[src/rtl/lcv_dot_acc_pkg.sv]
// Shared types and saturation limits for the vector accumulator and its adder.
package lcv_dot_acc_pkg;

    typedef enum logic [1:0] {
        IDLE  = 2'd0,
        ACCUM = 2'd1,
        HOLD  = 2'd2
    } state_t;

    // Limits are built at a fixed wide width; callers keep the low `width` bits.
    localparam int LIM_W = 64;

    function automatic logic [LIM_W-1:0] acc_max(input int width);
        return (LIM_W'(1) << (width - 1)) - LIM_W'(1);
    endfunction

    function automatic logic [LIM_W-1:0] acc_min(input int width);
        return ~acc_max(width);
    endfunction

endpackage

[src/rtl/lcv_dot_acc_if.sv]
// Input term stream and output result stream of the vector accumulator.
interface lcv_dot_acc_if #(
    parameter int IN_WIDTH  = 33,
    parameter int ACC_WIDTH = 48,
    parameter int CNT_WIDTH = 16
);
    // Both streams: a transfer happens on a rising clk edge where valid && ready;
    // the sender holds valid and its payload stable until that transfer.
    logic                        in_valid;
    logic                        in_ready;
    logic signed [IN_WIDTH-1:0]  in_data;
    logic                        in_last;
    logic                        out_valid;
    logic                        out_ready;
    logic signed [ACC_WIDTH-1:0] out_data;
    logic [CNT_WIDTH-1:0]        out_count;
    logic                        out_sat;

    modport master (
        output in_valid, in_data, in_last, out_ready,
        input  in_ready, out_valid, out_data, out_count, out_sat
    );

    modport slave (
        input  in_valid, in_data, in_last, out_ready,
        output in_ready, out_valid, out_data, out_count, out_sat
    );
endinterface

[src/rtl/lcv_sat_add.sv]
// Signed add with overflow detect; clamps to the signed limits or wraps.
module lcv_sat_add
    import lcv_dot_acc_pkg::*;
#(
    parameter int ACC_WIDTH = 48,
    parameter bit SATURATE  = 1'b1
) (
    input  logic signed [ACC_WIDTH-1:0] acc,
    input  logic signed [ACC_WIDTH-1:0] term,
    output logic signed [ACC_WIDTH-1:0] sum,
    output logic                        ovf
);
    localparam logic [LIM_W-1:0]     MAX_WIDE = acc_max(ACC_WIDTH);
    localparam logic [LIM_W-1:0]     MIN_WIDE = acc_min(ACC_WIDTH);
    localparam logic [ACC_WIDTH-1:0] MAX_V    = MAX_WIDE[ACC_WIDTH-1:0];
    localparam logic [ACC_WIDTH-1:0] MIN_V    = MIN_WIDE[ACC_WIDTH-1:0];

    logic [ACC_WIDTH:0] wide;

    // One guard bit: the top bit is the true sign, so it picks the clamp direction.
    always_comb begin
        wide = {acc[ACC_WIDTH-1], acc} + {term[ACC_WIDTH-1], term};
        ovf  = wide[ACC_WIDTH] ^ wide[ACC_WIDTH-1];
        sum  = wide[ACC_WIDTH-1:0];
        if (SATURATE && ovf) begin
            sum = wide[ACC_WIDTH] ? MIN_V : MAX_V;
        end
    end
endmodule

[src/rtl/lcv_dot_acc.sv]
// Sums each in_last-delimited vector of signed terms and presents one result
// per vector with its beat count and a sticky overflow flag.
module lcv_dot_acc
    import lcv_dot_acc_pkg::*;
#(
    parameter int IN_WIDTH  = 33,
    parameter int ACC_WIDTH = 48,
    parameter int CNT_WIDTH = 16,
    parameter bit SATURATE  = 1'b1
) (
    input  logic              clk,
    input  logic              rst,
    lcv_dot_acc_if.slave      bus,
    output state_t            dbg_state
);
    localparam logic [CNT_WIDTH-1:0] CNT_MAX = '1;
    localparam logic [CNT_WIDTH-1:0] CNT_ONE = CNT_WIDTH'(1);

    state_t                      state;
    logic signed [ACC_WIDTH-1:0] acc_q;
    logic [CNT_WIDTH-1:0]        cnt_q;
    logic                        sat_q;
    logic                        out_valid_q;
    logic signed [ACC_WIDTH-1:0] out_data_q;
    logic [CNT_WIDTH-1:0]        out_count_q;
    logic                        out_sat_q;

    logic                        in_ready;
    logic                        accept;
    logic                        start;
    logic signed [ACC_WIDTH-1:0] term_ext;
    logic signed [ACC_WIDTH-1:0] add_sum;
    logic                        add_ovf;
    logic signed [ACC_WIDTH-1:0] nxt_acc;
    logic [CNT_WIDTH-1:0]        nxt_cnt;
    logic                        nxt_sat;

    assign in_ready = (state != HOLD) || bus.out_ready;
    assign accept   = bus.in_valid && in_ready;
    // Any beat outside ACCUM opens a new vector, including one taken while
    // the previous result is being consumed.
    assign start    = (state != ACCUM);
    assign term_ext = {{(ACC_WIDTH-IN_WIDTH){bus.in_data[IN_WIDTH-1]}}, bus.in_data};

    lcv_sat_add #(
        .ACC_WIDTH (ACC_WIDTH),
        .SATURATE  (SATURATE)
    ) u_add (
        .acc  (acc_q),
        .term (term_ext),
        .sum  (add_sum),
        .ovf  (add_ovf)
    );

    always_comb begin
        nxt_acc = add_sum;
        nxt_cnt = (cnt_q == CNT_MAX) ? cnt_q : cnt_q + CNT_ONE;
        nxt_sat = sat_q | add_ovf;
        if (start) begin
            nxt_acc = term_ext;
            nxt_cnt = CNT_ONE;
            nxt_sat = 1'b0;
        end
    end

    always_ff @(posedge clk or posedge rst) begin
        if (rst) begin
            state       <= IDLE;
            acc_q       <= '0;
            cnt_q       <= '0;
            sat_q       <= 1'b0;
            out_valid_q <= 1'b0;
            out_data_q  <= '0;
            out_count_q <= '0;
            out_sat_q   <= 1'b0;
        end else if (accept) begin
            acc_q <= nxt_acc;
            cnt_q <= nxt_cnt;
            sat_q <= nxt_sat;
            if (bus.in_last) begin
                state       <= HOLD;
                out_valid_q <= 1'b1;
                out_data_q  <= nxt_acc;
                out_count_q <= nxt_cnt;
                out_sat_q   <= nxt_sat;
            end else begin
                state       <= ACCUM;
                out_valid_q <= 1'b0;
            end
        end else if (state == HOLD && bus.out_ready) begin
            state       <= IDLE;
            out_valid_q <= 1'b0;
        end
    end

    assign bus.in_ready  = in_ready;
    assign bus.out_valid = out_valid_q;
    assign bus.out_data  = out_data_q;
    assign bus.out_count = out_count_q;
    assign bus.out_sat   = out_sat_q;
    assign dbg_state     = state;
endmodule
[src/flat_wrapper.sv]
// flat-port wrapper written by rule: the top's interface ports become plain ports
module lcv_dot_acc_flat import lcv_dot_acc_pkg::*;
#(
    parameter int IN_WIDTH  = 33,
    parameter int ACC_WIDTH = 48,
    parameter int CNT_WIDTH = 16,
    parameter bit SATURATE  = 1'b1
)
  (clk, rst, dbg_state, bus_in_valid, bus_in_data, bus_in_last, bus_out_ready, bus_in_ready, bus_out_valid, bus_out_data, bus_out_count, bus_out_sat);
  lcv_dot_acc_if #(.IN_WIDTH(IN_WIDTH), .ACC_WIDTH(ACC_WIDTH), .CNT_WIDTH(CNT_WIDTH)) bus_i ();
  input  logic clk;
  input  logic rst;
  output state_t dbg_state;
  input wire logic [$bits(bus_i.in_valid)-1:0] bus_in_valid;
  input wire logic [$bits(bus_i.in_data)-1:0] bus_in_data;
  input wire logic [$bits(bus_i.in_last)-1:0] bus_in_last;
  input wire logic [$bits(bus_i.out_ready)-1:0] bus_out_ready;
  output wire logic [$bits(bus_i.in_ready)-1:0] bus_in_ready;
  output wire logic [$bits(bus_i.out_valid)-1:0] bus_out_valid;
  output wire logic [$bits(bus_i.out_data)-1:0] bus_out_data;
  output wire logic [$bits(bus_i.out_count)-1:0] bus_out_count;
  output wire logic [$bits(bus_i.out_sat)-1:0] bus_out_sat;
  assign bus_i.in_valid = bus_in_valid;
  assign bus_i.in_data = bus_in_data;
  assign bus_i.in_last = bus_in_last;
  assign bus_i.out_ready = bus_out_ready;
  assign bus_in_ready = bus_i.in_ready;
  assign bus_out_valid = bus_i.out_valid;
  assign bus_out_data = bus_i.out_data;
  assign bus_out_count = bus_i.out_count;
  assign bus_out_sat = bus_i.out_sat;
  lcv_dot_acc #(.IN_WIDTH(IN_WIDTH), .ACC_WIDTH(ACC_WIDTH), .CNT_WIDTH(CNT_WIDTH), .SATURATE(SATURATE)) u_core (.clk(clk), .rst(rst), .bus(bus_i), .dbg_state(dbg_state));
endmodule
[config.mk]
export PLATFORM = ihp-sg13g2
export DESIGN_NAME = lcv_dot_acc_flat
export DESIGN_NICKNAME = d
export VERILOG_FILES = /design/src/rtl/lcv_dot_acc_pkg.sv /design/src/rtl/lcv_dot_acc_if.sv /design/src/rtl/lcv_sat_add.sv /design/src/rtl/lcv_dot_acc.sv /design/src/flat_wrapper.sv
export SDC_FILE = /design/constraint.sdc
export NUM_CORES = 1
export LEC_CHECK = 0
export ABC_AREA = 1
export BUFFER_PORTS_ARGS = -buffer_cell sg13g2_buf_1
export CORE_MARGIN = 17
export CORE_UTILIZATION = 60
export CTS_BUF_LIST = sg13g2_buf_2 sg13g2_buf_4 sg13g2_buf_8
export DETAILED_ROUTE_END_ITERATION = 8
export PLACE_DENSITY = 0.83
export SYNTH_ARGS = -nofsm -noshare
export SYNTH_HDL_FRONTEND = slang
export SYNTH_SLANG_ARGS = --single-unit
[constraint.sdc]
create_clock -name clk -period 2.8 [get_ports clk]
set_input_delay 0.14 -clock clk [delete_from_list [all_inputs] [get_ports clk]]
set_output_delay 0.14 -clock clk [all_outputs]
set_load 0.05 [all_outputs]
[ihp-sg13g2_excerpts/config.mk]
# From ihp-sg13g2/config.mk (excerpt)
# The design's config.mk overrides what is set with ?=.
export DONT_USE_CELLS += \
sg13g2_lgcp_1 \
sg13g2_sighold \
sg13g2_slgcp_1 \
sg13g2_dfrbp_2
export CORE_MARGIN ?= 17.5
export PLACE_DENSITY ?= 0.65
export MIN_ROUTING_LAYER    ?= Metal2
export MAX_ROUTING_LAYER    ?= Metal5
[ihp-sg13g2_excerpts/tech.lef]
# From ihp-sg13g2/lef/sg13g2_tech.lef (excerpt)
LAYER Metal2
  TYPE ROUTING ;
  DIRECTION VERTICAL ;
  PITCH 0.48 ;
  WIDTH 0.20 ;
END Metal2
LAYER Metal3
  TYPE ROUTING ;
  DIRECTION HORIZONTAL ;
  PITCH 0.42 ;
  WIDTH 0.20 ;
END Metal3
LAYER Metal4
  TYPE ROUTING ;
  DIRECTION VERTICAL ;
  PITCH 0.48 ;
  WIDTH 0.20 ;
END Metal4
LAYER Metal5
  TYPE ROUTING ;
  DIRECTION HORIZONTAL ;
  PITCH 0.42 ;
  WIDTH 0.20 ;
END Metal5
# From ihp-sg13g2/lef/sg13g2_stdcell.lef (excerpt)
SITE CoreSite
  CLASS CORE ;
  SIZE 0.48 BY 3.78 ;
END CoreSite
[ihp-sg13g2_excerpts/setRC.tcl]
# From ihp-sg13g2/setRC.tcl (excerpt)
# Resistance in kohm and capacitance in pF, per um of wire. Final timing uses extracted values instead.
set_layer_rc -layer Metal2 -resistance 2.53519E-03 -capacitance 1.69121E-04
set_layer_rc -layer Metal3 -resistance 1.54329E-03 -capacitance 1.82832E-04
set_layer_rc -layer Metal4 -resistance 6.31424E-04 -capacitance 1.66454E-04
set_layer_rc -layer Metal5 -resistance 6.84051E-04 -capacitance 8.57431E-05
set_wire_rc -signal -resistance 2.07259E-03 -capacitance 1.73072E-04
set_wire_rc -clock -resistance 2.48603E-03 -capacitance 1.44812E-04
[ihp-sg13g2_excerpts/cells.lib]
/* Parts of the Liberty data used for synthesis and timing (excerpt, values as in the source).
   Cells: for some kinds of gate, the type with the most total area after synthesis (run 1). Some
   cells of the worst setup path after synthesis (run 1) are included. Some of that path's arcs have
   their delay table, in full. Further tables are examples, with their first few index points only.
   Other cells, attributes and tables are omitted. */
/* ihp-sg13g2/lib/sg13g2_stdcell_typ_1p20V_25C.lib */
library (sg13g2_stdcell_typ_1p20V_25C) {
  delay_model : table_lookup;
  capacitive_load_unit (1,pf);
  leakage_power_unit : "1pW";
  time_unit : "1ns";
  voltage_unit : "1V";
  nom_temperature : 25;
  nom_voltage : 1.2;
  operating_conditions (sg13g2_stdcell_typ_1p20V_25C) {
    process : 1;
    temperature : 25;
    voltage : 1.2;
  }
  power_lut_template (POWER_7x7ds1) {
    variable_1 : input_transition_time;
    variable_2 : total_output_net_capacitance;
  }
  lu_table_template (TIMING_DELAY_7x7ds1) {
    variable_1 : input_net_transition;
    variable_2 : total_output_net_capacitance;
  }
  power_lut_template (passive_POWER_7x1ds1) {
    variable_1 : input_transition_time;
  }
  cell (sg13g2_buf_4) {
    area : 14.5152;
    pin (X) {
      direction : "output";
      function : "A";
      max_capacitance : 1.2;
      timing () {
        related_pin : "A";
        timing_sense : positive_unate;
        timing_type : combinational;
        cell_rise (TIMING_DELAY_7x7ds1) {
          index_1 ("0.0186, 0.0966, 0.174, 0.3294, 0.6408, 1.263, 2.5074");
          index_2 ("0.001, 0.0936, 0.156, 0.2592, 0.432, 0.72, 1.2");
          values ( \
            "0.0708627, 0.146472, 0.190494, 0.262318, 0.382614, 0.582578, 0.915767", \
            "0.112562, 0.189354, 0.233147, 0.305124, 0.425221, 0.625319, 0.958699", \
            "0.142069, 0.221334, 0.264958, 0.336668, 0.456993, 0.657009, 0.989728", \
            "0.186016, 0.270647, 0.313167, 0.384914, 0.504516, 0.704125, 1.03711", \
            "0.250398, 0.343617, 0.387176, 0.458528, 0.576566, 0.774763, 1.10751", \
            "0.343592, 0.452729, 0.497676, 0.567669, 0.685707, 0.882699, 1.21466", \
            "0.476174, 0.609273, 0.659483, 0.731131, 0.84833, 1.04444, 1.3752" \
          );
        }
      }
    }
    pin (A) {
      direction : "input";
      capacitance : 0.00370215;
    }
  }
  cell (sg13g2_dfrbpq_1) {
    area : 48.9888;
    cell_leakage_power : 510.516;
    pin (Q) {
      direction : "output";
      function : "IQ";
      max_capacitance : 0.3;
    }
    pin (CLK) {
      direction : "input";
      capacitance : 0.00276968;
      internal_power () {
        rise_power (passive_POWER_7x1ds1) {
          index_1 ("0.0186, 0.0966, 0.174");
          values ( \
            "0.0110468, 0.0106605, 0.0106869" \
          );
        }
      }
    }
    pin (D) {
      direction : "input";
      capacitance : 0.00141962;
    }
    pin (RESET_B) {
      direction : "input";
      capacitance : 0.00508666;
    }
    ff (IQ,IQN) {
      clear : "RESET_B'";
      clocked_on : "CLK";
      next_state : "D";
    }
  }
  cell (sg13g2_inv_1) {
    area : 5.4432;
    cell_leakage_power : 63.0032;
    pin (Y) {
      direction : "output";
      function : "!(A)";
      max_capacitance : 0.3;
    }
    pin (A) {
      direction : "input";
      capacitance : 0.00286745;
    }
  }
  cell (sg13g2_nand2_1) {
    area : 7.2576;
    cell_leakage_power : 81.2456;
    pin (Y) {
      direction : "output";
      function : "!(A*B)";
      max_capacitance : 0.3;
      internal_power () {
        related_pin : "B";
        rise_power (POWER_7x7ds1) {
          index_1 ("0.0186, 0.0966, 0.174");
          index_2 ("0.001, 0.0234");
          values ( \
            "0.00191815, 0.00206323", \
            "0.00176814, 0.00192937", \
            "0.00188254, 0.00186873" \
          );
        }
      }
    }
    pin (A) {
      direction : "input";
      capacitance : 0.00288593;
    }
    pin (B) {
      direction : "input";
      capacitance : 0.00297812;
    }
  }
  cell (sg13g2_nand2_2) {
    area : 10.8864;
    pin (Y) {
      direction : "output";
      function : "!(A*B)";
      max_capacitance : 0.6;
      timing () {
        related_pin : "A";
        timing_sense : negative_unate;
        timing_type : combinational;
        cell_fall (TIMING_DELAY_7x7ds1) {
          index_1 ("0.0186, 0.0966, 0.174, 0.3294, 0.6408, 1.263, 2.5074");
          index_2 ("0.001, 0.0468, 0.078, 0.1296, 0.216, 0.36, 0.6");
          values ( \
            "0.027759, 0.128487, 0.194985, 0.3049, 0.488909, 0.795165, 1.30555", \
            "0.0486642, 0.169885, 0.237191, 0.347275, 0.531201, 0.837848, 1.34838", \
            "0.0604594, 0.205843, 0.277278, 0.388975, 0.572965, 0.879277, 1.39052", \
            "0.0763355, 0.262417, 0.345925, 0.467489, 0.655471, 0.962134, 1.4726", \
            "0.099341, 0.346731, 0.452737, 0.598365, 0.809961, 1.12933, 1.64114", \
            "0.131764, 0.467953, 0.607116, 0.796369, 1.05556, 1.42464, 1.97195", \
            "0.178595, 0.631576, 0.82412, 1.07624, 1.41814, 1.88283, 2.53313" \
          );
        }
      }
    }
    pin (A) {
      direction : "input";
      capacitance : 0.00559162;
    }
    pin (B) {
      direction : "input";
      capacitance : 0.00571313;
    }
  }
  cell (sg13g2_o21ai_1) {
    area : 9.072;
    cell_leakage_power : 126.64;
    pin (Y) {
      direction : "output";
      function : "!((A1+A2)*B1)";
      max_capacitance : 0.3;
    }
    pin (A1) {
      direction : "input";
      capacitance : 0.00337155;
    }
    pin (A2) {
      direction : "input";
      capacitance : 0.0033406;
    }
    pin (B1) {
      direction : "input";
      capacitance : 0.00320963;
    }
  }
  cell (sg13g2_xnor2_1) {
    area : 14.5152;
    cell_leakage_power : 194.767;
    pin (Y) {
      direction : "output";
      function : "!(A^B)";
      max_capacitance : 0.3;
    }
    pin (A) {
      direction : "input";
      capacitance : 0.00562179;
    }
    pin (B) {
      direction : "input";
      capacitance : 0.00508831;
    }
  }
}
# ---- After elaboration in Yosys (flattened, before gate mapping)
# Cells that the tools add are included.
dict set report word_totals {
  register_bits 133
  inputBits 38
  output_inout_bits 69
  word_cells 33
}
dict set report classes {
  add_sub_neg 2
  eq_ne 4
  n_mux 12
  bitwise_logic 2
  n_reduce_logical 5
}
# cell n
set op_table {}
lappend op_table {{2-to-1 mux 48 bit} 3}
lappend op_table {{adder 48 x 33 -> 49 bit} 1}
lappend op_table {{2-to-1 mux 16 bit} 2}
lappend op_table {{adder 16 x 1 -> 16 bit, second input constant} 1}
lappend op_table {{== test 16 bit, second input constant} 1}
lappend op_table {{2-to-1 mux 2 bit} 3}
lappend op_table {{2-to-1 mux 1 bit} 4}
lappend op_table {{== test 2 bit, second input constant} 1}
lappend op_table {{logical AND 1 bit} 2}
lappend op_table {{inequality test 2 x 1 -> 1 bit, second input constant} 1}
lappend op_table {{inequality test 2 bit, second input constant} 1}
lappend op_table {{AND reduction 2 bit} 1}
lappend op_table {{nonzero test 2 bit} 1}
lappend op_table {{logical OR 1 bit} 1}
lappend op_table {{bitwise OR 1 bit} 1}
lappend op_table {{XOR 1 bit} 1}

# ---- Longest topological paths before layout
# Gate-level depths: netlist (run 1).
dict set report depth {
  depth_word 4
  depth_mapped 41
  ltp_nobuf 39
}

# ---- Cells and area by module
# A second synthesis (run 1) with hierarchy kept.
dict set report unflattened {
  cells_unflattened 1082
  area_unflattened_um2 16139.1
}
# module n_inst cells_per_inst area_per_inst_um2 seq_area_each_um2
set modules_own_cells {}
lappend modules_own_cells {lcv_dot_acc 1 493 10824.7 6466.5}
lappend modules_own_cells {lcv_sat_add 1 589 5314.4 0.0}

# ---- Worst setup path before layout (run 1)
# Ideal clock, no wire load.
dict set report synth_timing {
  kind {register to register}
  from {reg u_core.acc_q[1]}
  to {reg u_core.acc_q[34]}
  setup_ps 130
  arrival_time_ps 2356
  required_ps 2670
  slack_ps 314
  stages_incl_launch_ff 41
  path_buffers 3
  synth_period_minus_slack_ps 2486
  cell_sequence {dfrbpq_1 > xor2_1 > nand2_2 > nand2_2 > nand3_1 > nand2_2 > nand3_1 > nand2_2 > nand3_1 > nand2_2 > nand2_2 > nand2_2 > nand2_2 > nand2_2 > nand2_2 > nand2_2 > nand2_2 > nand2_2 > [5 not listed] > nand2_2 > nand2_2 > nand2_2 > nand2_2 > nand2_2 > nand2_2 > nand2_2 > nand2_2 > nand2_2 > nand3_1 > nand3_1 > buf_4 > buf_16 > buf_16 > nand2_2 > nand2_2 > nand3_1 > o21ai_1}
}
dict set report synth_via {
  elab_chain_cells 4
  elab_cells_between_ends 5
  classes_between {1 x add/sub; 3 x mux; 1 x bitwise}
}
# item line
set synth_rtl {}
lappend synth_rtl {{start: declaration} lcv_dot_acc.sv:20} ;# logic signed [ACC_WIDTH-1:0] acc_q;
lappend synth_rtl {{start signal: assignment} lcv_dot_acc.sv:77} ;# acc_q <= nxt_acc;
lappend synth_rtl {{adder 48 x 33 -> 49 bit *} lcv_sat_add.sv:22} ;# wide = {acc[ACC_WIDTH-1], acc} + {term[ACC_WIDTH-1], term};
lappend synth_rtl {{2-to-1 mux 48 bit or XOR 1 bit (tied branches)} {lcv_sat_add.sv:26, lcv_sat_add.sv:23}}
lappend synth_rtl {{2-to-1 mux 48 bit *} lcv_sat_add.sv:25} ;# if (SATURATE && ovf) begin
lappend synth_rtl {{2-to-1 mux 48 bit *} lcv_dot_acc.sv:59} ;# if (start) begin
# Mark *: on every way between the ends. The rest lies on a longest branch, timed or not.
# A chain may end at the register's enable or synchronous reset.

# ---- Worst setup path in the final report (run 1)
dict set report layout_timing {
  from {reg u_core.acc_q[1]}
  to {reg u_core.acc_q[14]}
}
# Same word-level chain as after synthesis.

# ---- Use of the excerpt's cells after synthesis (run 1)
# cell n area_um2
set synth_cells_by_type {}
lappend synth_cells_by_type {dfrbpq_1 132 6466.5}
lappend synth_cells_by_type {nand2_1 200 1451.5}
lappend synth_cells_by_type {nand2_2 101 1099.5}
lappend synth_cells_by_type {inv_1 198 1077.8}
lappend synth_cells_by_type {o21ai_1 114 1034.2}
lappend synth_cells_by_type {xnor2_1 42 609.6}
lappend synth_cells_by_type {buf_4 1 14.5}
lappend synth_cells_by_type {{other types (19)} 420 4222.1}
lappend synth_cells_by_type {total 1208 15975.8}

# ---- Cell delays on the worst setup path before layout (run 1)
# Ideal clock, no wire load.
dict set report synth_launch {
  kind {register to register}
  launch_clock_arrival_ns 0.0000
}
# cell pins edge_in_out input_slew_ns output_load_pF cell_delay_ns
set synth_arcs {}
lappend synth_arcs {dfrbpq_1 CLK->Q rise->rise 0.0000 0.0144 0.1863}
lappend synth_arcs {xor2_1 B->X rise->rise 0.0686 0.0080 0.1353}
lappend synth_arcs {nand2_2 A->Y rise->fall 0.0934 0.0084 0.0673}
lappend synth_arcs {nand2_2 A->Y fall->rise 0.0502 0.0056 0.0356}
lappend synth_arcs {nand3_1 A->Y rise->fall 0.0278 0.0084 0.0924}
lappend synth_arcs {nand2_2 A->Y fall->rise 0.0937 0.0059 0.0479}
lappend synth_arcs {nand3_1 A->Y rise->fall 0.0371 0.0077 0.0918}
lappend synth_arcs {nand2_2 A->Y fall->rise 0.0897 0.0058 0.0467}
lappend synth_arcs {nand3_1 A->Y rise->fall 0.0362 0.0055 0.0776}
lappend synth_arcs {nand2_2 A->Y fall->rise 0.0725 0.0108 0.0510}
lappend synth_arcs {nand2_2 A->Y rise->fall 0.0420 0.0055 0.0445}
lappend synth_arcs {nand2_2 A->Y fall->rise 0.0343 0.0108 0.0394}
lappend synth_arcs {{[17 not listed]} - - - - -}
lappend synth_arcs {nand2_2 A->Y fall->rise 0.0344 0.0108 0.0394}
lappend synth_arcs {nand2_2 A->Y rise->fall 0.0432 0.0055 0.0449}
lappend synth_arcs {nand2_2 A->Y fall->rise 0.0336 0.0110 0.0395}
lappend synth_arcs {nand3_1 A->Y rise->fall 0.0437 0.0057 0.0814}
lappend synth_arcs {nand3_1 A->Y fall->rise 0.0748 0.0039 0.0526}
lappend synth_arcs {buf_4 A->X rise->rise 0.0408 0.0348 0.1104}
lappend synth_arcs {buf_16 A->X rise->rise 0.0518 0.0587 0.0835}
lappend synth_arcs {buf_16 A->X rise->rise 0.0299 0.0568 0.0725}
lappend synth_arcs {nand2_2 A->Y rise->fall 0.0285 0.0055 0.0405}
lappend synth_arcs {nand2_2 B->Y fall->rise 0.0378 0.0058 0.0380}
lappend synth_arcs {nand3_1 A->Y rise->fall 0.0288 0.0031 0.0603}
lappend synth_arcs {o21ai_1 B1->Y fall->rise 0.0568 0.0014 0.0395}
dict set report synth_capture {
  arrival_time_ns 2.3559
  required_ns 2.6699
  slack_ns 0.3140
}

==> results of run 1 <==
[metal layers]
| metal | part of all wire (%) | routed length (microns) | global-route usage, % | vias up |
|---|---|---|---|---|
| Metal1 | - | - | - | 4432 |
| Metal4 | 6.5 | 2119 | 0.3185 | 13 |
| Metal5 | 0.33 | 107 | 0 | - |
| Metal3 | 41 | 13240 | 16.50 | 342 |
| Metal2 | 52 | 16890 | 28.48 | 3795 |
[sequential cells by signal (all words and copies together), names as in the netlist]
register	cells
u_core.cnt_q	16
u_core.bus.out_sat	1
u_core.acc_q	48
u_core.sat_q	1
u_core.bus.out_count	16
u_core.bus.out_valid	1
u_core.dbg_state	1
u_core.bus.out_data	48
[worst max-delay path, delay by kind of cell, from the launching register on]
kind / cells / cell delay (ns)
AOI/OAI and AO/OA: 1 / 0.06
DFF: 1 / 0.20
buffers and inverters: 3 / 0.34
xor gates and xnor gates: 1 / 0.13
and+or+nand+nor: 35 / 1.99
[cell families after synthesis]
kind of cell,Yosys count,synth area share [%]
buf+inv,248,10.91
compound gates,184,10.65
mux,19,2.158
simple gates,562,30.07
xor+xnor,63,5.724
flops,132,40.48
[path summary, 6_finish.rpt]
| path | from | endpoint | cells past startpoint |
|---|---|---|---|
| max in group asynchronous | rst | u_core.bus.out_data[45] | 5 |
| min | bus_in_data[27] | u_core.bus.out_data[27] | 4 |
| min reg2reg | u_core.bus.out_data[42] | u_core.bus.out_data[42] | 2 |
| min in group asynchronous | rst | u_core.bus.out_data[41] | 2 |
| max reg2reg | u_core.acc_q[1] | u_core.acc_q[14] | 40 |
| max | u_core.acc_q[1] | u_core.acc_q[14] | 40 |
[stage by stage]
stage	TNS [ns]	setup WS, ns	utilization, %	instance area (sq um)	hold slack, ns
floorplan	0	0.1964	-	15980	0.2795
global placement	0	0.04736	65.61	16950	0.2820
CTS	0	0.004216	71.17	18390	0.1125
finish	-2.007	-0.06104	72.59	18750	0.1398
global route	-22.63	-0.2809	72.59	18750	0.1126
detailed placement	-0.5521	-0.06529	65.61	16950	0.2839
[what timing repair did]
action                                  CTS  global route
endpoints found under the setup margin   15           102
gates resized for setup                   2            34
hold endpoints to repair                  0             0
setup buffers                            35            39
pin swaps                                 2            11
[cell type report]
class	count	area (sq um)	share of cell area (%)
clock buffer	49	1156	6.163
clock inverter	4	21.77	0.1161
timing repair buffer	276	2177	11.61
inverter	198	1078	5.747
sequential	132	6470	34.50
multi-input combinational	828	7851	41.86
[power by group through the flow]
stage / Sequential (mW) / Clock, mW / Combinational, mW
3_5_place_dp: 3.20 / 0 / 2.06
4_1_cts: 3.19 / 1.91 / 2.13
5_1_grt: 3.23 / 2.00 / 2.48
3_3_place_gp: 3.20 / 0 / 2.02
6_report: 3.19 / 1.90 / 2.27
2_1_floorplan: 3.51 / 0 / 1.35
[cells in the mapped netlist]
master,count
sg13g2_nand2_1,200
sg13g2_inv_1,198
sg13g2_dfrbpq_1,132
sg13g2_nand3_1,120
sg13g2_o21ai_1,114
sg13g2_nand2_2,101
sg13g2_nor2_1,78
sg13g2_a21oi_1,63
sg13g2_xnor2_1,42
sg13g2_buf_1,30
sg13g2_nand2b_1,28
sg13g2_xor2_1,21
sg13g2_mux2_1,19
sg13g2_buf_2,10
sg13g2_nor2b_1,10
sg13g2_nor3_1,10
sg13g2_and2_1,9
sg13g2_buf_16,6
sg13g2_a21o_1,3
sg13g2_buf_8,3
sg13g2_nand2b_2,3
sg13g2_a21oi_2,2
sg13g2_a221oi_1,2
sg13g2_and3_1,2
sg13g2_buf_4,1
sg13g2_nand3b_1,1
==> reports/results.txt, run 1 <==
The flow ran to the end, but the final reports show violations. The checks that failed: fanout limit, setup timing. TritonCTS built the clock tree.

Synthesis produced 1208 cells. The total of max-cap violations came out at 0. The setup check on the worst reg-to-reg path leaves a slack of -0.06 ns. The logs give -0.06104 ns for the setup slack of the critical path after layout and 566.4 nW for the leakage power. The number of library cell types mapped by synthesis is 26, and the port buffer count is 106. By area the synthesized netlist is led by sg13g2_dfrbpq_1, sg13g2_nand2_1, sg13g2_nand2_2. In this run the tightest slew margin relative to its limit is 89.40%. The filler cell count came out at 1205.

Counting every net in the synthesized netlist gives 1246. After floorplanning, the core was divided into 42 placement rows. In the routed design, unresolved DRC markers number 0.

The die width is 197.2 microns, and the netlist area before placement is 15980 sq um. The type of the worst setup path was reg2reg. For the final hold violation count, the log shows 0. The tools report the via count of the first global-routing pass as 8333. The share of total power dissipated in combinational logic is 30.8%. The top cell types in the final layout, fill and taps aside, are sg13g2_buf_1, sg13g2_inv_1, sg13g2_nand2_1, sg13g2_dfrbpq_1. Clock transition at the registers of the reported paths: 0.03 ns. Setup repair after global routing could not meet its margin everywhere.

Wires add up to 32360 microns. For the via count, the log shows 8582. A synthesized cell averages 13.22 sq um. The logs give 1487 for the filler-free cell count of the finished design and 3.02 ns for the data arrival time of the critical path. The logs give 2.243 mW for the net switching power and 0.30 ns for the insertion delay of the later-clocked pin in the worst-skew pair.

The standard cell with the maximum stage delay on the critical path is sg13g2_dfrbpq_2. The wire length per cell after detailed routing came out at 21.76 microns. The tools report the pin count of the biggest net entering global routing as 17. The area growth from synthesis to layout is 17.39%.

The type of element launching the critical path is a flip-flop. Hold repair after CTS inserted 0 buffers. The share of the cycle needed by the critical path after routing was 102.2%; the internal power consumption was 5.120 mW. The leftover overflow at the end of global routing is 0. The min-delay analysis places its worst path in the category in2reg. The worst stage delay on the critical path is 0.20 ns, and the top-area cell type share of the netlist area is 40.48%. The number of buffers created by CTS is 49, and the remaining antenna violation count after routing is 0.

The flip-flop and latch count after synthesis was 132; the wire length of the first global-routing pass was 51420 microns. For this configuration, the core starts out at a cell density of 61.84%. The worst-margin pin slew was 0.2659 ns; the maximum fanout along the worst path was 8.

The count of routing violations after the opening detailed-route iteration came out at 601. The total global routing track utilization is 10.98%. Summing the sequential cell areas from Yosys gives 40.48% of the chip area. On the final layout, the worst clock skew is 0.01054 ns.

The tools report the total of endpoints with negative setup slack in the final report as 87. The logs give 25.8% for the clock network fraction of design power and 0 for the tapcell count. In the routed layout, each cell is associated on average with a via count of 5.771. The H-tree generated during clock tree synthesis spans 5 levels. Portion of total power attributed to sequential cells: 43.4%. Among the stages of the critical path, the cell type that occurs most often is sg13g2_nand2_2. At the end of routability-driven placement, the weighted congestion stood at 0.5239.

The die area is 38880 sq um, and the power density over the cells is 392.6 nW/um^2. The tools report the number of diodes added for antenna fixing as 0. The final HPWL from detailed placement is 23270 microns, and the number of slew-limit violations in the final report is 0. The logs give 25830 sq um for the floorplan core area and 5 for the number of optimization iterations in the first detailed-route pass. During I/O placement, the number of pins put on the boundary was 107. Net switching is 30.46% of the power. Derived from the worst setup path, the maximum achievable clock frequency is 349.5 MHz.

The post-route netlist has 13.25% of its cells at a drive strength greater than 1. Count of warnings emitted by yosys: 1. The worst setup path is captured at a flip-flop.

For the worst setup path, the data required time is 2.96 ns. The logs give 132 for the number of clock sinks and 3 for the maximum clock insertion buffer count. The net count reported at finish came out at 1523. The sum of internal, switching and leakage power was 7.363 mW; the height of the die was 197.2 microns.

The tools report the cell chosen for the clock root as sg13g2_buf_8. The number of placed instances, taps included, is 1370. Initial antenna violation count: 0. The post-synthesis cell type with the largest combined area was sg13g2_dfrbpq_1. Shortest period the worst path allows: 2.861 ns. The worst IR drop on VDD was 8.960 mV. The most common cell after layout, fill and taps aside was sg13g2_buf_1. The max-fanout violation count was 1.
Power figures use the tool's default switching activity.
==> inputs of run 2 (changes only) <==
Settings changed: PLACE_DENSITY 0.83 to 0.79.
==> run 2 against run 1 <==
Effect of this change:
- the flow still finishes with violations (fanout limit, setup timing)
- die area unchanged
- maximum frequency rose by 0.54%
- sequential power hardly changed
- combinational power fell by 5%
- first-iteration DRC count fell by 22%
- cell count shrank 2.3%
- worst hold slack got worse by 0.041 ns
- design area is 1.3% lower
- global-route usage decreased by 0.62 points
- sequential cell count stayed put
- critical path type unchanged
- largest cell class unchanged
==> reports/results.txt, run 2 (synthesized netlist as in run 1, its figures left out) <==
The number of clock sinks was 132 (unchanged). The share of layout cells above drive strength 1 came out at 13.76% (+0.52 points). In the layout the commonest cells are sg13g2_buf_1, sg13g2_inv_1, sg13g2_nand2_1, sg13g2_dfrbpq_1, sg13g2_nand3_1.

Path category of the worst min-delay check: in2reg. The count of hold-fix buffers inserted at cts was 0 (unchanged). The checks that failed: fanout limit, setup timing. The wire length per cell after detailed routing was 20.96 microns (-3.7%); the worst stage delay on the critical path was 0.20 ns (about the same). The slowest stage of the critical path is the sg13g2_dfrbpq_2 cell.

The worst setup path is of the reg2reg kind. Leaving out fill and tap cells, the most frequent cell in the layout is sg13g2_buf_1. The number of diodes added for antenna fixing came out at 0 (unchanged). The tools report the type of element launching the critical path as a flip-flop. The maximum clock frequency was 351.4 MHz (+0.54%); the clock network fraction of design power was 26.3% (+0.5 points). The remaining antenna violation count after routing was 0 (unchanged). The tools report the max-fanout violation count as 1 (unchanged).

The cell type group with the largest total delay on the critical path is simple AND/OR/NAND/NOR gates. For the part of the total power dissipated in combinational logic, the log shows 29.8% (-1.0 points). The data arrival time of the critical path is 3.01 ns (about the same). The tree is rooted in a sg13g2_buf_8. The starting density of the core was 61.84% (unchanged). Setup repair after global routing could not meet its margin everywhere. The logs give 5 (unchanged) for the number of optimization iterations in the first detailed-route pass and 43.9% (+0.5 points) for the portion of total power attributed to sequential cells.

The net switching share of the total power was 30.04% (-0.42 points). Maximum clock insertion buffer count: 3 (unchanged). The run gives 8051 (-3.4%) as the via count of the first global-routing pass.

The pin count of the biggest net entering global routing is 17 (unchanged). The filler cell count was 1278 (+6.1%); the total of max-cap violations was 0 (unchanged). The maximum fanout along the worst path is 8 (unchanged), and the leakage power is 563.6 nW (-0.50%). The shortest period the worst path allows was 2.846 ns (-0.01525 ns); the number of slew-limit violations in the final report was 0 (unchanged).

The height of the die works out to 197.2 microns (unchanged). The run gives 30450 microns (-5.9%) as the total length of routed wires. The share of the cycle needed by the critical path after routing is 101.6% (-0.54 points), and the area of the multi-input gates is 7827 sq um (-0.30%). The filler-free cell count of the finished design was 1453 (-2.3%); the internal power consumption was 5.079 mW (-0.79%). The net count reported at finish was 1489 (-2.2%); the floorplan core area was 25830 sq um (unchanged).

The register area is 6470 sq um (unchanged), and the initial antenna violation count is 0 (unchanged). The tools report the number of top-level pins as 107 (unchanged). The maximum clock skew at final layout is 0.009076 ns (-0.001466 ns). The area growth from synthesis to layout is 15.90%. The insertion delay of the later-clocked pin in the worst-skew pair was 0.30 ns (about the same); the total of endpoints with negative setup slack in the final report was 16 (-82%). The number of buffers created by CTS is 49 (unchanged), and the placer's final routability congestion estimate is 0.5084 (-3.0%). The tapcell count came out at 0 (unchanged). The tools report the critical path capture point type as a flip-flop.

The total global routing track utilization was 10.36% (-0.62 points); the combined buffer and inverter count along the critical path was 2 (-1). The most numerous cell type found on the critical path is sg13g2_nand2_2. The worst IR drop on VDD is 9.025 mV (+0.72%). The run gives 2.97 ns (about the same) as the critical path required time. The tools report the leftover overflow at the end of global routing as 0 (unchanged). The detailed-route vias per instance was 5.589 (-3.2%); the port buffer count was 106 (unchanged). The number of design rule violations left after detail routing is 0 (unchanged). The power density over the cells was 392.2 nW/um^2 (-0.12%). The setup slack of the critical path after layout is -0.04579 ns (+0.01525 ns), and the net switching power is 2.182 mW (-2.7%). For the final HPWL from detailed placement, the log shows 22850 microns (-1.8%). The standard cell area after detailed placement was 16960 sq um (about the same); the die area was 38880 sq um (unchanged).

The tools report the worst hold margin as 0.09928 ns (-0.04055 ns). The flow ran to the end, but the final reports show violations. The count of routing violations after the opening detailed-route iteration is 470 (-22%). TritonCTS built the clock tree. The die width is 197.2 microns (unchanged).

The via count came out at 8121 (-5.4%). The number of placed instances, taps included is 1370 (unchanged), and the final hold violation count is 0 (unchanged). The clock transition at the registers of the reported paths was 0.03 ns (about the same); the standard-cell row count was 42 (unchanged). The count of H-tree levels built during CTS was 5 (unchanged).

The worst-margin pin slew is 0.2554 ns (-0.01052 ns), and the worst slew margin relative to its limit is 89.82% (+0.42 points). The finished layout cell area was 18520 sq um (-1.3%). For the wire length of the first global-routing pass, the log shows 48740 microns (-5.2%).
## run 2: cell type report
class                   count  area share, %
multi-input cells         828          42.27
flip-flops and latches    132          34.94
repair buffers            242          10.60
clock buffers              49          6.242
inverters                 198          5.821
clock inverters             4         0.1176
## run 2: worst reg2reg max path, delay by kind of cell, from the launching register on
kind	cells	stage delay, ns
simple gates	35	2.05
compound gates	1	0.06
xor+xnor	1	0.14
flops	1	0.20
buf+inv	2	0.24
## run 2: metal layers
metal   global-route usage [%]  vias up  wire (microns)
Metal1                       -     4369               -
Metal2                   26.02     3595           16400
Metal3                   16.36      157           13290
Metal4                  0.1365        0             753
Metal5                       0        -               0
## run 2: path summary, 6_finish.rpt
check | start | end | slack (ns) | depth (start not counted)
worst max-delay path | u_core.acc_q[1] | u_core.acc_q[22] | -0.05 | 39
worst min-delay path | bus_out_ready | u_core.bus.out_valid | 0.1 | 4
worst max register to register | u_core.acc_q[1] | u_core.acc_q[22] | -0.05 | 39
worst min register to register | u_core.bus.out_data[41] | u_core.bus.out_data[41] | 0.29 | 2
max in group asynchronous | rst | u_core.acc_q[34] | 1.80 | 6
min in group asynchronous | rst | u_core.bus.out_data[1] | 0.15 | 2
## run 2: through the flow
| step | setup slack (ns) | total power [mW] | util, % | setup TNS (ns) |
|---|---|---|---|---|
| 3_3_place_gp | 0.04123 | 5.228 | 65.65 | 0 |
| 3_5_place_dp | -0.06848 | 5.264 | 65.65 | -1.779 |
| 4_1_cts | 0.01405 | 7.201 | 70.30 | 0 |
| 5_1_grt | -0.3070 | 7.620 | 71.67 | -24.09 |
| 6_report | -0.04579 | 7.261 | 71.67 | -0.1987 |
| 2_1_floorplan | 0.1964 | 4.859 | - | 0 |
## run 2: timing repair
action                                  4_1_cts  5_1_grt
pin swaps                                     0        9
gates resized for setup                       3       27
hold endpoints to repair                      0        0
endpoints found under the setup margin       48      112
setup buffers                                 2       28
## run 2: power by group through the flow
stage | Sequential [mW] | Clock [mW] | Combinational, mW
floorplan | 3.51 | 0 | 1.35
global placement | 3.19 | 0 | 2.04
detailed placement | 3.20 | 0 | 2.07
CTS | 3.19 | 1.93 | 2.09
global route | 3.22 | 2.02 | 2.38
finish | 3.19 | 1.91 | 2.16
==> inputs of run 3 (changes only) <==
Settings changed: SYNTH_HIERARCHICAL set to 1.
Clock period 2.8 ns to 3.65 ns, I/O delays scaled along.
==> run 3 against run 2 <==
Effect of this change:
- the run ends with fanout limit unresolved
- synthesized cell count is 10% lower
- sequential power is 9.1% lower
- worst setup slack gained 0.43 ns
- clock power shrank 24%
- register-to-register slack improved by 0.43 ns
- synthesized area is 1.0% higher
==> reports/results.txt, run 3 <==
From synthesis to final layout, the design area changed by 11.21%. The wire length per cell after detailed routing was 22.39 microns (+6.9%). For the maximum clock insertion buffer count, the log shows 3 (unchanged). The biggest area contributor in the post-synthesis netlist is sg13g2_dfrbpq_1. For the number of design rule violations left after detail routing, the log shows 0 (unchanged).

The detailed-route vias per instance is 5.705 (+2.1%), and the worst stage delay on the critical path is 0.21 ns (about the same). The tapcell count came out at 0 (unchanged). TritonCTS built the clock tree. The final reports fail on fanout limit. For the number of slew-limit violations in the final report, the log shows 0 (unchanged). The insertion delay of the later-clocked pin in the worst-skew pair is 0.31 ns (about the same). The worst hold path belongs to the class in2reg. The count of routing violations after the opening detailed-route iteration was 318 (-32%); the sequential area share after synthesis was 40.07% (-0.41 points).

The flip-flop and latch count after synthesis works out to 132 (unchanged). The number of diodes added for antenna fixing is 0 (unchanged), and the count of H-tree levels built during CTS is 5 (unchanged). Yosys instantiated no cell more often than sg13g2_nand2_1. The leakage power was 604.3 nW (+7.2%); the number of optimization iterations in the first detailed-route pass was 5 (unchanged). Leaving out fill and tap cells, the most frequent cells in the layout are sg13g2_nand2_1, sg13g2_buf_1, sg13g2_dfrbpq_1, sg13g2_mux2_1, sg13g2_inv_1.

The count of hold-fix buffers inserted at cts came out at 0 (unchanged). For the sum of internal, switching and leakage power, the log shows 7.212 mW (-0.67%). Initial antenna violation count: 0 (unchanged).

Cell chosen for the clock root: sg13g2_buf_8. The max-fanout violation count was 1 (unchanged). The critical path required time was 3.83 ns (+0.86 ns). The logs give 107 (unchanged) for the number of top-level pins and 0.5136 (+1.0%) for the placer's final routability congestion estimate. The standard-cell row count is 42 (unchanged). The setup slack of the critical path after layout is 0.3823 ns (+0.4281 ns). The predominant post-synthesis flop cell is sg13g2_dfrbpq_1. STA classifies the critical path endpoint as a flip-flop. The net count reported at finish was 1313 (-12%); the worst IR drop on VDD was 5.206 mV (-42%). The type of the worst setup path was reg2reg. The via count is 7285 (-10%), and the power density over the cells is 401.9 nW/um^2 (+2.5%).

The top-area cell type share of the netlist area was 40.07% (-0.41 points); the total of cells resized after clock tree synthesis was 0 (-3). The data arrival time of the critical path is 3.44 ns (+0.43 ns), and the via count of the first global-routing pass is 7503 (-6.8%). The shortest period the worst path allows works out to 3.268 ns (+0.4219 ns).

The port buffer count works out to 106 (unchanged). The net count of the mapped netlist is 1120 (-10%), and the total negative slack for setup checks is 0 ns (+0.1987 ns). The tools report the type of element launching the critical path as a flip-flop. The tools report the remaining antenna violation count after routing as 0 (unchanged). The library cell used most frequently in the layout, excluding fill and tap cells, is sg13g2_nand2_1. The run gives 1224 (-11%) as the number of placed instances, taps included.

The count of warnings emitted by yosys is 5 (+4), and the share of the cycle needed by the critical path after routing is 89.53% (-12 points). The run gives 31 (+19%) as the number of library cell types mapped by synthesis. By area the synthesized netlist is led by sg13g2_dfrbpq_1, sg13g2_mux2_1, sg13g2_nand2_1.

The maximum clock skew at final layout is 0.01045 ns (+0.001374 ns). The filler cell count is 1321 (+3.4%), and the die area is 39210 sq um (+0.84%). For the number of buffers created by CTS, the log shows 49 (unchanged). Cell repeated most along the worst path: sg13g2_nand2_2.

The flow ran to the end, but the final reports show violations. The die width works out to 198.0 microns (+0.42%). Counting instances in the post-synthesis netlist gives the leading cell types as sg13g2_nand2_1, sg13g2_dfrbpq_1, sg13g2_mux2_1, sg13g2_inv_1, sg13g2_nand2_2. The starting density of the core came out at 62.11% (+0.27 points).

The final hold violation count was 0 (unchanged); the share of layout cells above drive strength 1 was 11.59% (-2.2 points). The cell count after synthesis is 1082 (-10%), and the worst slew margin relative to its limit is 86.43% (-3.4 points). The total of endpoints with negative setup slack in the final report is 0 (-16), and the height of the die is 198.0 microns (+0.42%).

The clock transition at the registers of the reported paths is 0.03 ns (about the same), and the netlist area before placement is 16140 sq um (+1.0%). The standard cell with the maximum stage delay on the critical path is sg13g2_buf_1. The count of buffers added by post-CTS timing repair for setup came out at 0 (-2). The filler-free cell count of the finished design was 1277 (-12%); the mean instance size in the synthesized netlist was 14.92 sq um (+13%). The total length of routed wires is 28590 microns (-6.1%). The worst-margin pin slew was 0.3402 ns (+0.08479 ns); the pre-CTS setup slack was 0.3719 ns (+0.4403 ns). The floorplan core area was 25990 sq um (+0.59%).

Setup repair after global routing left no endpoint under its margin. The number of clock sinks was 132 (unchanged). The run gives 17 (unchanged) as the pin count of the biggest net entering global routing. The wire length of the first global-routing pass is 46280 microns (-5.1%), and the leftover overflow at the end of global routing is 0 (unchanged). The final HPWL from detailed placement was 22290 microns (-2.5%); the maximum fanout along the worst path was 8 (unchanged).

The total of max-cap violations is 0 (unchanged), and the maximum clock frequency is 306.0 MHz (-13%). The total global routing track utilization came out at 9.874% (-0.49 points).
## run 3: layout make-up
class,count,area [sq um],share of cell area [%]
multi-input combinational,795,8341,46.47
sequential,132,6467,36.03
timing repair buffer,184,1337,7.450
clock buffer,49,1156,6.440
inverter,113,626.0,3.488
clock inverter,4,21.77,0.1213
## run 3: cell families (layout without fill, tap and decap cells)
| logic type | Yosys count | after routing | share of synthesized area [%] |
|---|---|---|---|
| xor gates and xnor gates | 50 | 50 | 4.497 |
| muxes | 129 | 129 | 14.50 |
| and+or+nand+nor | 527 | 527 | 27.46 |
| DFF | 132 | 132 | 40.07 |
| buffers and inverters | 155 | 350 | 8.252 |
| AOI/OAI and AO/OA | 89 | 89 | 5.216 |
## run 3: metal layers
metal	up-vias	track usage, %	routed length [microns]
Metal1	3957	-	-
Metal2	3188	24.96	15500
Metal3	140	15.54	12360
Metal4	0	0	741
Metal5	-	0	0
## run 3: worst paths after layout
kind,start,to,slack (ns),cells past startpoint
worst max-delay path,u_core/acc_q[1],u_core/acc_q[11],0.38,39
worst min-delay path,bus_out_ready,u_core/dbg_state[1],0.13,4
worst max register to register,u_core/acc_q[1],u_core/acc_q[11],0.38,39
worst min register to register,u_core/bus.out_count[0],u_core/bus.out_count[0],0.29,2
max in group asynchronous,rst,u_core/bus.out_data[17],2.59,5
min in group asynchronous,rst,u_core/acc_q[12],0.26,2
## run 3: where the power goes
part | internal (mW) | switching [mW]
clock network | 0.983 | 0.468
registers | 2.68 | 0.219
logic | 1.12 | 1.74
total | 4.78 | 2.43
## run 3: metrics by stage
stage	hold WS (ns)	instance area (sq um)	util [%]
2_1_floorplan	0.2694	16140	-
3_3_place_gp	0.2802	16770	64.54
3_5_place_dp	0.2843	16770	64.54
4_1_cts	0.1150	17950	69.07
5_1_grt	0.1252	17950	69.07
6_report	0.1289	17950	69.07
## run 3: critical path: cells and delay by family, from the launching register on
family / cells / cell delay (ns)
AND/OR/NAND/NOR: 33 / 2.06
buffers and inverters: 3 / 0.51
multiplexers: 2 / 0.25
flip-flops: 1 / 0.20
XOR/XNOR: 1 / 0.14
